--- src/rtl/tc1_sensor_emu_pkg.sv ---
// Shared definitions for the TC1 thermocouple-sensor SPI emulator:
// state encoding, frame geometry and the frame packing helper.
package tc1_sensor_emu_pkg;

    typedef enum logic [1:0] {
        ST_IDLE  = 2'd0,
        ST_SHIFT = 2'd1,
        ST_TAIL  = 2'd2
    } state_t;

    localparam int unsigned FRAME_W    = 32;
    localparam int unsigned CNT_W      = 6;
    localparam int unsigned TC_W       = 14;
    localparam int unsigned INT_W      = 12;
    localparam int unsigned STATUS_W   = 3;

    localparam int unsigned TC_MSB     = 31;
    localparam int unsigned TC_LSB     = 18;
    localparam int unsigned FAULT_BIT  = 16;
    localparam int unsigned INT_MSB    = 15;
    localparam int unsigned INT_LSB    = 4;
    localparam int unsigned STATUS_MSB = 2;
    localparam int unsigned STATUS_LSB = 0;

    // Bits 17 and 3 are reserved and always read as zero.
    function automatic logic [FRAME_W-1:0] pack_frame(
        input logic [TC_W-1:0]     tc,
        input logic [INT_W-1:0]    cj,
        input logic [STATUS_W-1:0] st
    );
        logic [FRAME_W-1:0] f;
        f                         = '0;
        f[TC_MSB:TC_LSB]          = tc;
        f[FAULT_BIT]              = |st;
        f[INT_MSB:INT_LSB]        = cj;
        f[STATUS_MSB:STATUS_LSB]  = st;
        return f;
    endfunction

endpackage

--- src/rtl/tc1_sync.sv ---
// Multi-flop synchronizer with a selectable reset preset value.
module tc1_sync #(
    parameter int unsigned STAGES = 2,
    parameter logic        PRESET = 1'b0
) (
    input  logic clk,
    input  logic rst,
    input  logic d,
    output logic q
);

    logic [STAGES-1:0] ff;

    always_ff @(posedge clk or negedge rst) begin
        if (!rst) begin
            ff <= {STAGES{PRESET}};
        end else begin
            ff <= {ff[STAGES-2:0], d};
        end
    end

    assign q = ff[STAGES-1];

endmodule

--- src/rtl/tc1_sensor_emu.sv ---
// SPI slave emulating a thermocouple converter: shadow/pending capture of
// sensor values and a 32-bit MSB-first read frame shifted on SCLK falling edges.
module tc1_sensor_emu
    import tc1_sensor_emu_pkg::*;
#(
    parameter int unsigned SYNC_STAGES = 2
) (
    input  logic                clk,
    input  logic                rst,
    input  logic                SCLK,
    input  logic                CS,
    output logic                MISO,
    output logic                MISO_oe,
    input  logic [TC_W-1:0]     temperature_termoc,
    input  logic [INT_W-1:0]    temperature_internal,
    input  logic [STATUS_W-1:0] status,
    input  logic                load,
    output logic                busy,
    output logic                frame_done,
    output logic [CNT_W-1:0]    bits_read
);

    logic cs_s, sclk_s, cs_d, sclk_d;
    logic armed;
    logic [1:0] settle;
    logic settled, cs_fall, cs_rise, sclk_fall;

    state_t state, state_n;
    logic [FRAME_W-1:0] frame, frame_n, shadow, shadow_n, pending, pending_n, load_val;
    logic pend_v, pend_v_n;
    logic [CNT_W-1:0] cnt, cnt_n, bits_n;
    logic miso_n, done_n, act_n;

    tc1_sync #(.STAGES(SYNC_STAGES), .PRESET(1'b1)) u_sync_cs (
        .clk(clk), .rst(rst), .d(CS), .q(cs_s)
    );

    tc1_sync #(.STAGES(SYNC_STAGES), .PRESET(1'b0)) u_sync_sclk (
        .clk(clk), .rst(rst), .d(SCLK), .q(sclk_s)
    );

    // A frame may only start once CS has been genuinely observed high after
    // reset, so the synchronizer preset cannot fake a falling edge.
    assign settled   = (settle == 2'(SYNC_STAGES));
    assign cs_fall   = armed & cs_d & ~cs_s;
    assign cs_rise   = cs_s & ~cs_d;
    assign sclk_fall = sclk_d & ~sclk_s;
    assign load_val  = pack_frame(temperature_termoc, temperature_internal, status);

    always_ff @(posedge clk or negedge rst) begin
        if (!rst) begin
            state      <= ST_IDLE;
            cs_d       <= 1'b1;
            sclk_d     <= 1'b0;
            armed      <= 1'b0;
            settle     <= 2'd0;
            frame      <= '0;
            shadow     <= '0;
            pending    <= '0;
            pend_v     <= 1'b0;
            cnt        <= '0;
            bits_read  <= '0;
            MISO       <= 1'b0;
            MISO_oe    <= 1'b0;
            busy       <= 1'b0;
            frame_done <= 1'b0;
        end else begin
            state      <= state_n;
            cs_d       <= cs_s;
            sclk_d     <= sclk_s;
            armed      <= armed | (settled & cs_s);
            settle     <= settled ? settle : 2'(settle + 2'd1);
            frame      <= frame_n;
            shadow     <= shadow_n;
            pending    <= pending_n;
            pend_v     <= pend_v_n;
            cnt        <= cnt_n;
            bits_read  <= bits_n;
            MISO       <= miso_n;
            MISO_oe    <= act_n;
            busy       <= act_n;
            frame_done <= done_n;
        end
    end

    // Next-state, datapath and registered-output logic.
    always_comb begin
        state_n   = state;
        frame_n   = frame;
        shadow_n  = shadow;
        pending_n = pending;
        pend_v_n  = pend_v;
        cnt_n     = cnt;
        bits_n    = bits_read;
        miso_n    = 1'b0;
        done_n    = 1'b0;

        case (state)
            ST_IDLE: begin
                if (cs_fall) begin
                    state_n = ST_SHIFT;
                    frame_n = shadow;
                    cnt_n   = '0;
                    miso_n  = shadow[FRAME_W-1];
                    if (load) begin
                        pending_n = load_val;
                        pend_v_n  = 1'b1;
                    end
                end else if (load) begin
                    shadow_n = load_val;
                end
            end
            ST_SHIFT, ST_TAIL: begin
                if (cs_rise) begin
                    state_n  = ST_IDLE;
                    done_n   = 1'b1;
                    bits_n   = cnt;
                    pend_v_n = 1'b0;
                    if (load) begin
                        shadow_n = load_val;
                    end else if (pend_v) begin
                        shadow_n = pending;
                    end
                end else begin
                    if (load) begin
                        pending_n = load_val;
                        pend_v_n  = 1'b1;
                    end
                    if (state == ST_SHIFT) begin
                        miso_n = frame[FRAME_W-1];
                        if (sclk_fall) begin
                            frame_n = {frame[FRAME_W-2:0], 1'b0};
                            cnt_n   = CNT_W'(cnt + CNT_W'(1));
                            if (cnt_n == CNT_W'(FRAME_W)) begin
                                state_n = ST_TAIL;
                                miso_n  = 1'b0;
                            end else begin
                                miso_n = frame_n[FRAME_W-1];
                            end
                        end
                    end
                end
            end
            default: state_n = ST_IDLE;
        endcase

        act_n = (state_n != ST_IDLE);
    end

endmodule

--- config.mk ---
export PLATFORM = ihp-sg13g2
export DESIGN_NAME = tc1_sensor_emu
export DESIGN_NICKNAME = d
export VERILOG_FILES = /design/src/rtl/tc1_sensor_emu_pkg.sv /design/src/rtl/tc1_sync.sv /design/src/rtl/tc1_sensor_emu.sv
export SDC_FILE = /design/constraint.sdc
export NUM_CORES = 1
export LEC_CHECK = 0
export BUFFER_PORTS_ARGS = -buffer_cell sg13g2_buf_4
export CORE_MARGIN = 20
export CORE_UTILIZATION = 60
export DETAILED_ROUTE_END_ITERATION = 12
export PLACE_DENSITY_LB_ADDON = 0.12
export SLEW_MARGIN = 30
export SYNTH_ARGS = -nofsm -noshare
export SYNTH_HDL_FRONTEND = slang
export SYNTH_SLANG_ARGS = --single-unit
--- constraint.sdc ---
create_clock -name clk -period 3.2 [get_ports clk]
set_input_delay 0.48 -clock clk [delete_from_list [all_inputs] [get_ports clk]]
set_output_delay 0.48 -clock clk [all_outputs]
set_load 0.05 [all_outputs]
==> out/results.env, run 1 <==
GLOBALROUTEOVERFLOWTOTAL=0
DRT-TOTAL-WL_UM=14000
PEAKVDDDROP_mV=2.96
VIAS=3132
POST_ROUTE_CELLS_DRIVE_ABOVE_1_SHARE_PCT=19.8
LEAKAGEPOWER_uW=0.382
DRT-VIAS-PER-INSTANCE=6.19
DRT_FIRST_ITER_VIOLATIONS=144
PLACEABLECOREAREA_UM2=16200
DRV_SLEW=0
SYNTH_COMB_AREA_LEADER='multiplexers'
PLACE.DETAILED.HPWL_UM=10100
FINISH.NET_COUNT=537
MAX-CLOCK-PATH-BUFFERS=3
SYN_AVG_CELL_AREA_UM2=26.1
YOSYSSEQAREASHARE_PCT=59.3
DIE_WIDTH_UM=170
CLOCK_SKEW_NS=0.00943
BOUNDARYPINS=44
YOSYS.CELL_TYPES.COUNT=32
LAYOUT_COMMONEST_CELL='sg13g2_mux2_1'
AREA_GROWTH_PCT=13.7
MAX_CAP_VIOLATIONS=0
GLOBAL_ROUTE.USAGE.TOTAL_PCT=7.01
CELLPOWERDENSITY_nW_PER_UM2=410
RESIDUAL_DRC=0
FINALINSTANCEAREA_UM2=11600
TIMING.HOLD.WS_NS=0.148
RESIZED_CELLS_POST_CTS=0
SYNTH.AREA.MUX_SHARE_PCT=28.7
HOLD_CLASS='input pin to flip-flop'
WORSTPATHMAXFANOUT=8
YS_FF_LATCH=123
FINAL.MIN_CLOCK_PERIOD_NS=1.91
DRV_FANOUT=1
LAYOUT.CORE_UTILIZATION_PCT=71.5
CTS_MAX_LEVEL=5
FLOORPLAN.TAPCELLS=0
DRT_PRE_ANTENNA_ITERS=4
VIOLATED_CHECKS='max-fanout violations'
PERIOD_SHARE_PCT=59.8
MOSTFREQUENTLAYOUTCELLS='161 x sg13g2_mux2_1, 123 x sg13g2_dfrbpq_1, 76 x sg13g2_buf_4'
DRT-WIRELENGTH-PER-CELL_UM=27.8
SYNTH-COMPOUND-AREA-SHARE_PCT=2.12
CP.REQUIRED_NS=3.50
FILL_CELLS=660
TIMING.FINAL.HOLD_VIOLATIONS=0
SYNTH_NETS=423
GRT_MAX_DEGREE=17
CORE.ROWCOUNT=33
TIMING_WORST_SLEW_PIN_VALUE_NS=0.373
TIMING.FINAL.SETUP_VIOLATIONS=0
ANTENNA_VIOLATIONS_BEFORE_REPAIR=0
SYNTH-WARNING-COUNT=1
GRT_FIRST_PASS_WIRELENGTH_UM=22900
WORST_SETUP_HOLD_PATH_CLK_SLEW_NS=0.04
CLOCK.FMAX_GHz=0.523
CRITPATHCAPTURETYPE='flip-flop'
CTS_BUFFERS=49
PLACEDINSTANCEAREA_UM2=10700
OUTCOME='finished with violations'
SIMPLE_GATE_PORTION_OF_THE_SYNTHESIZED_AREA_PCT=4.57
ANTENNA_CELLS_INSERTED=0
INITIAL_UTILIZATION_PCT=62.9
CLOCK_TREE.ROOT_CELL='sg13g2_buf_4'
FINALWEIGHTEDCONGESTION=0.484
POSTCTSSETUPREPAIRBUFS=0
CTS_HOLD_BUFFERS=0
SYN-INSTANCE-COUNT=389
WORSTPATHARRIVAL_NS=2.22
PATH_CLASS='flip-flop to flip-flop'
MAPPEDNETLISTAREA_UM2=10200
FINALSETUPTNS_NS=0
CTS_TREE='done'
METAL2WIRELENGTH_UM=7400
PORTBUFFERS=43
GRT_PASS1_VIAS=3597
TOTAL_DIE_AREA_UM2=29000
GRT_SETUP_UNREPAIRED='false'
WL_METAL3_UM=6520
ANT_NETS=0
CLK-INSERTION-DELAY-LATE_NS=0.43
CLOCK_SINKS=123
SYNTH_XOR_XNOR_AREA_SHARE_PCT=0.428
DIE-HEIGHT_UM=170
SLEW_HEADROOM_PCT=85.1
CRIT_PATH_START_KIND='flip-flop'
DR_WL_METAL4_UM=126
## worst max-delay path: stages (launching register included)
cell and delay [ns]:
sg13g2_dfrbpq_1 0.19, sg13g2_xor2_1 0.33, sg13g2_nor2b_1 0.32, sg13g2_buf_1 0.21
sg13g2_buf_1 0.19, sg13g2_buf_1 0.23, sg13g2_mux2_1 0.21, sg13g2_mux2_1 0.11
## synth_stat cells
| master | count | area share (%) |
|---|---|---|
| sg13g2_mux2_1 | 161 | 29 |
| sg13g2_dfrbpq_1 | 123 | 59 |
| sg13g2_buf_8 | 12 | 2.8 |
| sg13g2_nand2_1 | 9 | 0.64 |
| sg13g2_inv_1 | 8 | 0.43 |
| sg13g2_o21ai_1 | 8 | 0.71 |
| sg13g2_nor2_1 | 6 | 0.43 |
| sg13g2_nor2b_1 | 6 | 0.54 |
| sg13g2_a21o_1 | 5 | 0.62 |
| sg13g2_a21oi_1 | 4 | 0.36 |
| sg13g2_and2_1 | 4 | 0.36 |
| sg13g2_buf_1 | 4 | 0.29 |
| sg13g2_buf_2 | 4 | 0.36 |
| sg13g2_or2_1 | 4 | 0.36 |
| sg13g2_buf_4 | 3 | 0.43 |
| sg13g2_nand2b_1 | 3 | 0.27 |
| sg13g2_nor4_1 | 3 | 0.32 |
| sg13g2_or3_1 | 3 | 0.37 |
| sg13g2_a221oi_1 | 2 | 0.29 |
| sg13g2_nand2_2 | 2 | 0.21 |
| sg13g2_nand3_1 | 2 | 0.18 |
| sg13g2_nor3_1 | 2 | 0.18 |
| sg13g2_xor2_1 | 2 | 0.29 |
| sg13g2_a21oi_2 | 1 | 0.14 |
| sg13g2_and4_1 | 1 | 0.14 |
| sg13g2_buf_16 | 1 | 0.45 |
| sg13g2_inv_8 | 1 | 0.18 |
| sg13g2_nand3b_1 | 1 | 0.12 |
| sg13g2_nor2_2 | 1 | 0.11 |
| sg13g2_nor2b_2 | 1 | 0.12 |
| sg13g2_nor4_2 | 1 | 0.21 |
| sg13g2_xnor2_1 | 1 | 0.14 |
## power breakdown
group,internal [µW],total (µW),switching (µW)
combinational,469,720,251
clock,745,1180,433
sequential,2680,2840,160
total,3900,4740,843
## layer usage
metal   global-route usage, %  vias to the layer above  share of wire (%)
Metal1                      -                     1712                  -
Metal4                      0                        0               0.90
Metal2                   17.1                     1404                 53
Metal5                      0                        -                  0
Metal3                   11.6                       16                 46
## cell type report
type / instances / area (µm²) / share of cell area, %
Clock buffer: 49 / 856 / 7.41
Clock inverter: 5 / 27.2 / 0.235
Inverter: 9 / 61.7 / 0.534
Multi-Input combinational cell: 233 / 3650 / 31.5
Sequential cell: 123 / 6030 / 52.1
Timing Repair Buffer: 87 / 945 / 8.18
## kinds of logic (layout without fill, tap and decap cells)
family	after synthesis	in the layout
buffers and inverters	33	150
XOR/XNOR	3	3
AND/OR/NAND/NOR	49	49
multiplexers	161	161
flip-flops	123	123
AO/OA/AOI/OAI	20	20
## flip-flops by register name (all words and copies together) (netlist names), 2 cells and up
| signal | count |
|---|---|
| cnt | 6 |
| u_sync_sclk.ff | 2 |
| shadow | 32 |
| settle | 2 |
| frame | 32 |
| bits_read | 6 |
| state | 2 |
| u_sync_cs.ff | 2 |
| pending | 32 |
## final timing paths
check | start | endpoint | slack [ns] | depth (start not counted)
worst min register to register | u_sync_sclk.ff[0] | u_sync_sclk.ff[1] | 0.20 | 0
worst max register to register | state[0] | shadow[18] | 1.29 | 7
worst max-delay path | state[0] | shadow[18] | 1.29 | 7
worst min-delay path | SCLK | u_sync_sclk.ff[0] | 0.15 | 1
max in group asynchronous | rst | sclk_d | 2.06 | 5
min in group asynchronous | rst | shadow[16] | 0.27 | 1
## per-stage QoR
stage          worst slack [ns]  cells  total power [µW]
3_5_place_dp               1.29    452              3590
2_1_floorplan              2.03    389              3430
3_3_place_gp               1.38    452              3560
5_1_grt                    1.17    506              4940
6_report                   1.29    506              4740
4_1_cts                    1.28    506              4770
No activity file was read; power rests on OpenSTA's default activity.
==> inputs of run 2 (changes only) <==
--- a/config.mk
+++ b/config.mk
@@ -7,7 +7,7 @@
 export LEC_CHECK = 0
 export BUFFER_PORTS_ARGS = -buffer_cell sg13g2_buf_4
 export CORE_MARGIN = 20
-export CORE_UTILIZATION = 60
+export CORE_UTILIZATION = 59
 export DETAILED_ROUTE_END_ITERATION = 12
 export PLACE_DENSITY_LB_ADDON = 0.12
 export SLEW_MARGIN = 30
==> constraint.sdc (replaced) <==
create_clock -name clk -period 1.8 [get_ports clk]
set_input_delay 0.27 -clock clk [delete_from_list [all_inputs] [get_ports clk]]
set_output_delay 0.27 -clock clk [all_outputs]
set_load 0.05 [all_outputs]
==> run 2 against run 1 <==
  * The flow still finishes with violations (max-fanout violations)
  * Wire length up 0.53%
  * Non-clock buffer count is 10 higher
  * Sequential power rose by 78%
  * Critical path type unchanged
==> out/results.env, run 2 (same netlist as run 1, synthesis figures left out) <==
OUTCOME='finished with violations'
VIOLATED_CHECKS='max-fanout violations'
DIE-HEIGHT_UM=171  # +0.65%
CRITPATHCAPTURETYPE='flip-flop'
MIN_PATH_CELLS=2  # +1
LEAKAGEPOWER_uW=0.418  # +9.4%
FLOORPLAN.TAPCELLS=0  # unchanged
ANTENNA_VIOLATIONS_BEFORE_REPAIR=0  # unchanged
MAX-CLOCK-PATH-BUFFERS=3  # unchanged
FINALSETUPTNS_NS=0  # unchanged
HOLD_CLASS='input pin to flip-flop'
GRT_SETUP_UNREPAIRED='false'
DPL.CELL_COUNT=458  # +1.3%
PLACE.DETAILED.HPWL_UM=10100  # about the same
LARGEST_REGISTERS='frame: 32 flops, pending: 32 flops, shadow: 32 flops'
GRT_MAX_DEGREE=17  # unchanged
AREA_GROWTH_PCT=15.2
LAYOUT_COMMONEST_CELL='sg13g2_mux2_1'
CLK-INSERTION-DELAY-LATE_NS=0.43  # about the same
HOLD_START='temperature_internal[11]'
CLOCK.FMAX_GHz=0.633  # +21%
TIMING.FINAL.HOLD_VIOLATIONS=0  # unchanged
TIMING.FINAL.SETUP_VIOLATIONS=0  # unchanged
DRT_PRE_ANTENNA_ITERS=4  # unchanged
CELLPOWERDENSITY_nW_PER_UM2=722  # +76%
DRV_FANOUT=1  # unchanged
ANTENNA_CELLS_INSERTED=0  # unchanged
REG2REG_DEPTH=6  # -1
WORST_SETUP_HOLD_PATH_CLK_SLEW_NS=0.04  # about the same
FINAL.MIN_CLOCK_PERIOD_NS=1.58  # -0.333 ns
FINALWEIGHTEDCONGESTION=0.488  # +0.85%
CTS_TREE='done'
DRV_SLEW=0  # unchanged
CTS_BUFFERS=49  # unchanged
MAX_CAP_VIOLATIONS=0  # unchanged
FILL_CELLS=700  # +6.1%
RESIDUAL_DRC=0  # unchanged
TOTAL_DIE_AREA_UM2=29300  # +1.3%
PORTBUFFERS=43  # unchanged
TOTAL_POWER_uW=8460  # +78%
DRT-VIAS-PER-INSTANCE=6.22  # +0.54%
GRT_FIRST_PASS_WIRELENGTH_UM=23000  # +0.47%
INITIAL_UTILIZATION_PCT=60.4  # -2.5 points
CLOCK_SINKS=123  # unchanged
MOSTFREQUENTLAYOUTCELLS='161 x sg13g2_mux2_1, 123 x sg13g2_dfrbpq_1, 77 x sg13g2_buf_4'
PATH_CLASS='flip-flop to flip-flop'
DRT-WIRELENGTH-PER-CELL_UM=27.4  # -1.4%
CLOCK_SKEW_NS=0.00719  # -0.00224 ns
POSTCTSSETUPREPAIRBUFS=0  # unchanged
WORSTPATHARRIVAL_NS=1.89  # -0.33 ns
CLOCK_TREE.ROOT_CELL='sg13g2_buf_4'
DRT_FIRST_ITER_VIOLATIONS=132  # -8.3%
CRIT_PATH_START_KIND='flip-flop'
POST_ROUTE_CELLS_DRIVE_ABOVE_1_SHARE_PCT=20.7  # +0.97 points
R2R_START='state[1]'
CTS_MAX_LEVEL=5  # unchanged
CORE.ROWCOUNT=34  # +3.0%
FINISH.NET_COUNT=547  # +1.9%
GLOBALROUTEOVERFLOWTOTAL=0  # unchanged
FIN_CELLS=516  # +2.0%
SLEW_HEADROOM_PCT=86.3  # +1.1 points
DIE_WIDTH_UM=171  # +0.65%
DRT-TOTAL-WL_UM=14100  # +0.53%
WORSTPATHMAXFANOUT=8  # unchanged
PLACEABLECOREAREA_UM2=16800  # +4.2%
ANT_NETS=0  # unchanged
VIAS=3211  # +2.5%
CRITPATHLAUNCH='state[1]'
BOUNDARYPINS=44  # unchanged
GLOBAL_ROUTE.USAGE.TOTAL_PCT=6.94  # -0.073 points
GRT_PASS1_VIAS=3602  # +0.14%
PEAKVDDDROP_mV=21.5  # +630%
PERIOD_SHARE_PCT=87.8  # +28 points
TIMING_WORST_SLEW_PIN_VALUE_NS=0.344  # -0.0285 ns
CP.REQUIRED_NS=2.11  # -1.39 ns
run 2: final timing paths:
check                                    end  slack [ns]
max                               shadow[17]        0.22
min                              pending[15]        0.04
max reg2reg                       shadow[17]        0.22
min reg2reg                  u_sync_cs.ff[1]        0.20
max in group asynchronous  u_sync_sclk.ff[1]        1.26
min in group asynchronous         pending[1]        0.16
run 2: layer usage:
metal	wire length (µm)	GRT usage (%)
Metal5	0	0
Metal4	148	0
Metal3	6330	11.0
Metal2	7640	17.5
run 2: worst max-delay path, cell delays in order (launching register included):
cell and delay, ns:
sg13g2_dfrbpq_1 0.23, sg13g2_buf_1 0.15, sg13g2_o21ai_1 0.11, sg13g2_a221oi_1 0.20
sg13g2_or3_1 0.29, sg13g2_buf_1 0.27, sg13g2_mux2_1 0.21
run 2: final cells by class:
type,instances,area (µm²),share of cell area [%]
clock buffers,49,856,7.31
clock inverters,5,27.2,0.232
inverters,9,61.7,0.526
multi-input cells,233,3650,31.1
flip-flops and latches,123,6030,51.4
repair buffers,97,1100,9.40
run 2: timing repair:
item | CTS | global route
setup endpoints to repair | 0 | 0
hold buffers | 2 | 2
resized for setup | 0 | 0
hold endpoints to repair | 2 | 2
run 2: stage by stage:
stage                     area, µm²  setup WS, ns  hold slack [ns]  util, %
after floorplan               10200         0.626            0.184        -
after detailed placement      10800         0.222            0.191     63.9
after CTS                     11700         0.210           0.0188     69.4
after global placement        10800         0.321            0.186     63.9
final                         11700         0.220           0.0377     69.6
after global routing          11700         0.134          0.00296     69.6
run 2: report_power, final:
| group | switching, µW | total (µW) | internal (µW) |
|---|---|---|---|
| Sequential | 286 | 5060 | 4770 |
| Clock | 779 | 2100 | 1330 |
| Combinational | 444 | 1300 | 855 |
==> inputs of run 3 (changes only) <==
--- a/config.mk
+++ b/config.mk
@@ -7,8 +7,9 @@
 export LEC_CHECK = 0
 export BUFFER_PORTS_ARGS = -buffer_cell sg13g2_buf_4
 export CORE_MARGIN = 20
-export CORE_UTILIZATION = 59
+export CORE_UTILIZATION = 50
 export DETAILED_ROUTE_END_ITERATION = 12
+export GPL_TIMING_DRIVEN = 0
 export PLACE_DENSITY_LB_ADDON = 0.12
 export SLEW_MARGIN = 30
 export SYNTH_ARGS = -nofsm -noshare
==> run 3 against run 2 <==
  * The run still ends with max-fanout violations unresolved
  * Cell count grew 2.5%
  * Clock-buffer cell count did not move
  * Critical path type unchanged
  * Wire length up 9.5%
  * Via count is 3.0% higher
  * Fmax down 7.2%
  * Non-clock buffer count up 13
  * Combinational power grew 10%
  * Global-route usage is 0.36 points lower
  * Register-to-register slack got worse by 0.12 ns
  * Critical path depth grew 7
  * Worst hold slack better by 0.059 ns
  * First-iteration DRC count down 16%
==> out/results.env, run 3 (same netlist as run 1, synthesis figures left out) <==
OUTCOME='finished with violations'
VIOLATED_CHECKS='max-fanout violations'
VIAS=3307  # +3.0%
GRT_PASS1_VIAS=3839  # +6.6%
DRT-WIRELENGTH-PER-CELL_UM=29.2  # +6.9%
DIE-HEIGHT_UM=183  # +6.6%
PORTBUFFERS=43  # unchanged
TOTAL_DIE_AREA_UM2=33300  # +14%
CPLARGESTDELAYFAMILY='buffers and inverters'
FINAL.MIN_CLOCK_PERIOD_NS=1.70  # +0.122 ns
FLOORPLAN.TAPCELLS=0  # unchanged
DRT-TOTAL-WL_UM=15500  # +9.5%
MAX_CAP_VIOLATIONS=0  # unchanged
CELLPOWERDENSITY_nW_PER_UM2=801  # +11%
BOUNDARYPINS=44  # unchanged
CP.REQUIRED_NS=2.04  # -0.07 ns
PLACE.DETAILED.HPWL_UM=10700  # +5.8%
CTS_BUFFERS=49  # unchanged
MOSTFREQUENTLAYOUTCELLS='161 x sg13g2_mux2_1, 123 x sg13g2_dfrbpq_1, 46 x sg13g2_buf_8, 46 x sg13g2_buf_4, 34 x sg13g2_buf_1'
AREA_GROWTH_PCT=24.8
PERIOD_SHARE_PCT=94.5  # +6.8 points
GLOBALROUTEOVERFLOWTOTAL=0  # unchanged
CLOCK_TREE.ROOT_CELL='sg13g2_buf_8'
CLOCK_SINKS=123  # unchanged
MAX_STAGE_DELAY_NS=0.21  # -0.08 ns
CRIT_PATH_START_KIND='flip-flop'
ANT_NETS=0  # unchanged
POST_ROUTE_CELLS_DRIVE_ABOVE_1_SHARE_PCT=24.6  # +3.8 points
DRT-VIAS-PER-INSTANCE=6.25  # +0.46%
GRT_MAX_DEGREE=17  # unchanged
PEAKVDDDROP_mV=16.1  # -25%
CTS_TREE='done'
LAYOUT.CORE_UTILIZATION_PCT=63.9  # -5.7 points
RESIDUAL_DRC=0  # unchanged
FILL_CELLS=894  # +28%
INITIAL_UTILIZATION_PCT=51.2  # -9.2 points
WORST-PATH-BUF-INV=9  # +7
HOLD_CLASS='input pin to flip-flop'
CRITPATHCAPTURETYPE='flip-flop'
DRT_FIRST_ITER_VIOLATIONS=111  # -16%
ANTENNA_CELLS_INSERTED=0  # unchanged
LARGEST_REGISTERS='frame: 32 flops, pending: 32 flops, shadow: 32 flops'
CRITICAL-PATH-SLOWEST-CELL='sg13g2_dfrbpq_1'
DRV_SLEW=0  # unchanged
TIMING.CRITICAL_PATH.CELLS='buf_16, buf_1, xor2_1, buf_4, nand2_2, buf_8, buf_2, inv_8, a21oi_2, buf_8, buf_8, buf_2, mux2_1'
DETAILEDPLACE.WORSTSLACK_NS=-0.186  # -0.408 ns
ANTENNA_VIOLATIONS_BEFORE_REPAIR=0  # unchanged
TIMING.FINAL.SETUP_VIOLATIONS=0  # unchanged
CTS_MAX_LEVEL=5  # unchanged
GRT_SETUP_UNREPAIRED='false'
FINALWEIGHTEDCONGESTION=0.481  # -1.5%
DRV_FANOUT=1  # unchanged
PLACEABLECOREAREA_UM2=19900  # +18%
CORE.ROWCOUNT=37  # +8.8%
LEAKAGEPOWER_uW=0.571  # +36%
CLK-INSERTION-DELAY-LATE_NS=0.36  # -0.07 ns
DRT_PRE_ANTENNA_ITERS=4  # unchanged
CRITPATHMOSTFREQUENTCELL='sg13g2_buf_8'
WORSTPATHARRIVAL_NS=1.94  # +0.05 ns
GLOBAL_ROUTE.USAGE.TOTAL_PCT=6.58  # -0.36 points
MAX-CLOCK-PATH-BUFFERS=3  # unchanged
TIMING.FINAL.HOLD_VIOLATIONS=0  # unchanged
FINISH.NET_COUNT=560  # +2.4%
WORSTPATHMAXFANOUT=8  # unchanged
WORST_SETUP_HOLD_PATH_CLK_SLEW_NS=0.02  # -0.02 ns
TIMING_WORST_SLEW_PIN_VALUE_NS=0.314  # -0.0305 ns
SLEW_HEADROOM_PCT=87.5  # +1.2 points
CLOCK_SKEW_NS=0.00902  # +0.00183 ns
CLOCK.FMAX_GHz=0.588  # -7.2%
LAYOUT_COMMONEST_CELL='sg13g2_mux2_1'
PATH_CLASS='flip-flop to flip-flop'
GRT_FIRST_PASS_WIRELENGTH_UM=25100  # +9.4%
FINAL_CRITICAL_PATH_SETUP_SLACK_NS=0.0984  # -0.122 ns
DIE_WIDTH_UM=183  # +6.6%
run 3: worst min-delay path: cells and delay by family:
| family | cells | cell delay (ns) |
|---|---|---|
| buffers and inverters | 1 | 0.06 |
| AO/OA/AOI/OAI | 1 | 0.06 |
| AND/OR/NAND/NOR | 1 | 0.04 |
run 3: final timing paths:
check	from	end	slack (ns)	cells past startpoint
hold / removal	load	pend_v	0.1	3
max in group asynchronous	rst	shadow[15]	0.80	5
hold reg to reg	u_sync_cs.ff[0]	u_sync_cs.ff[1]	0.19	0
min in group asynchronous	rst	shadow[5]	0.39	3
setup reg to reg	state[0]	frame[24]	0.1	13
setup / recovery	state[0]	frame[24]	0.1	13
run 3: area by class of cell:
cell class / instances / area, µm² / share of cell area [%]
repair buffers: 86 / 989 / 7.79
clock buffers: 49 / 1500 / 11.9
multi-input cells: 233 / 3650 / 28.7
clock inverters: 5 / 27.2 / 0.214
inverters: 9 / 61.7 / 0.486
plain buffers: 24 / 437 / 3.45
flip-flops and latches: 123 / 6030 / 47.5
run 3: through the flow:
step | std cells | area (µm²) | hold slack [ns] | total power (µW) | TNS, ns
finish | 529 | 12700 | 0.0964 | 10200 | 0
global route | 529 | 12700 | 0.0731 | 10500 | 0
CTS | 528 | 12700 | 0.00457 | 10200 | 0
detailed placement | 471 | 11100 | 0.186 | 6490 | -4.03
global placement | 432 | 10800 | 0.187 | 6420 | 0
floorplan | 389 | 10200 | 0.184 | 6100 | 0
run 3: report_power, final:
part | internal, µW | switching [µW]
registers | 4780 | 272
clock network | 2640 | 1050
logic | 933 | 493
total | 8350 | 1810
run 3: repair_timing:
item	CTS	global route
hold buffers	1	1
gates resized for setup	2	8
setup buffers	2	0
endpoints found under the hold margin	1	1
setup endpoints to repair	24	46
run 3: layer usage:
metal	global-route usage, %	wire, µm	vias up
Metal1	-	-	1765
Metal2	16.3	8410	1525
Metal3	10.7	6990	17
Metal4	0	70	0
Metal5	0	0	-
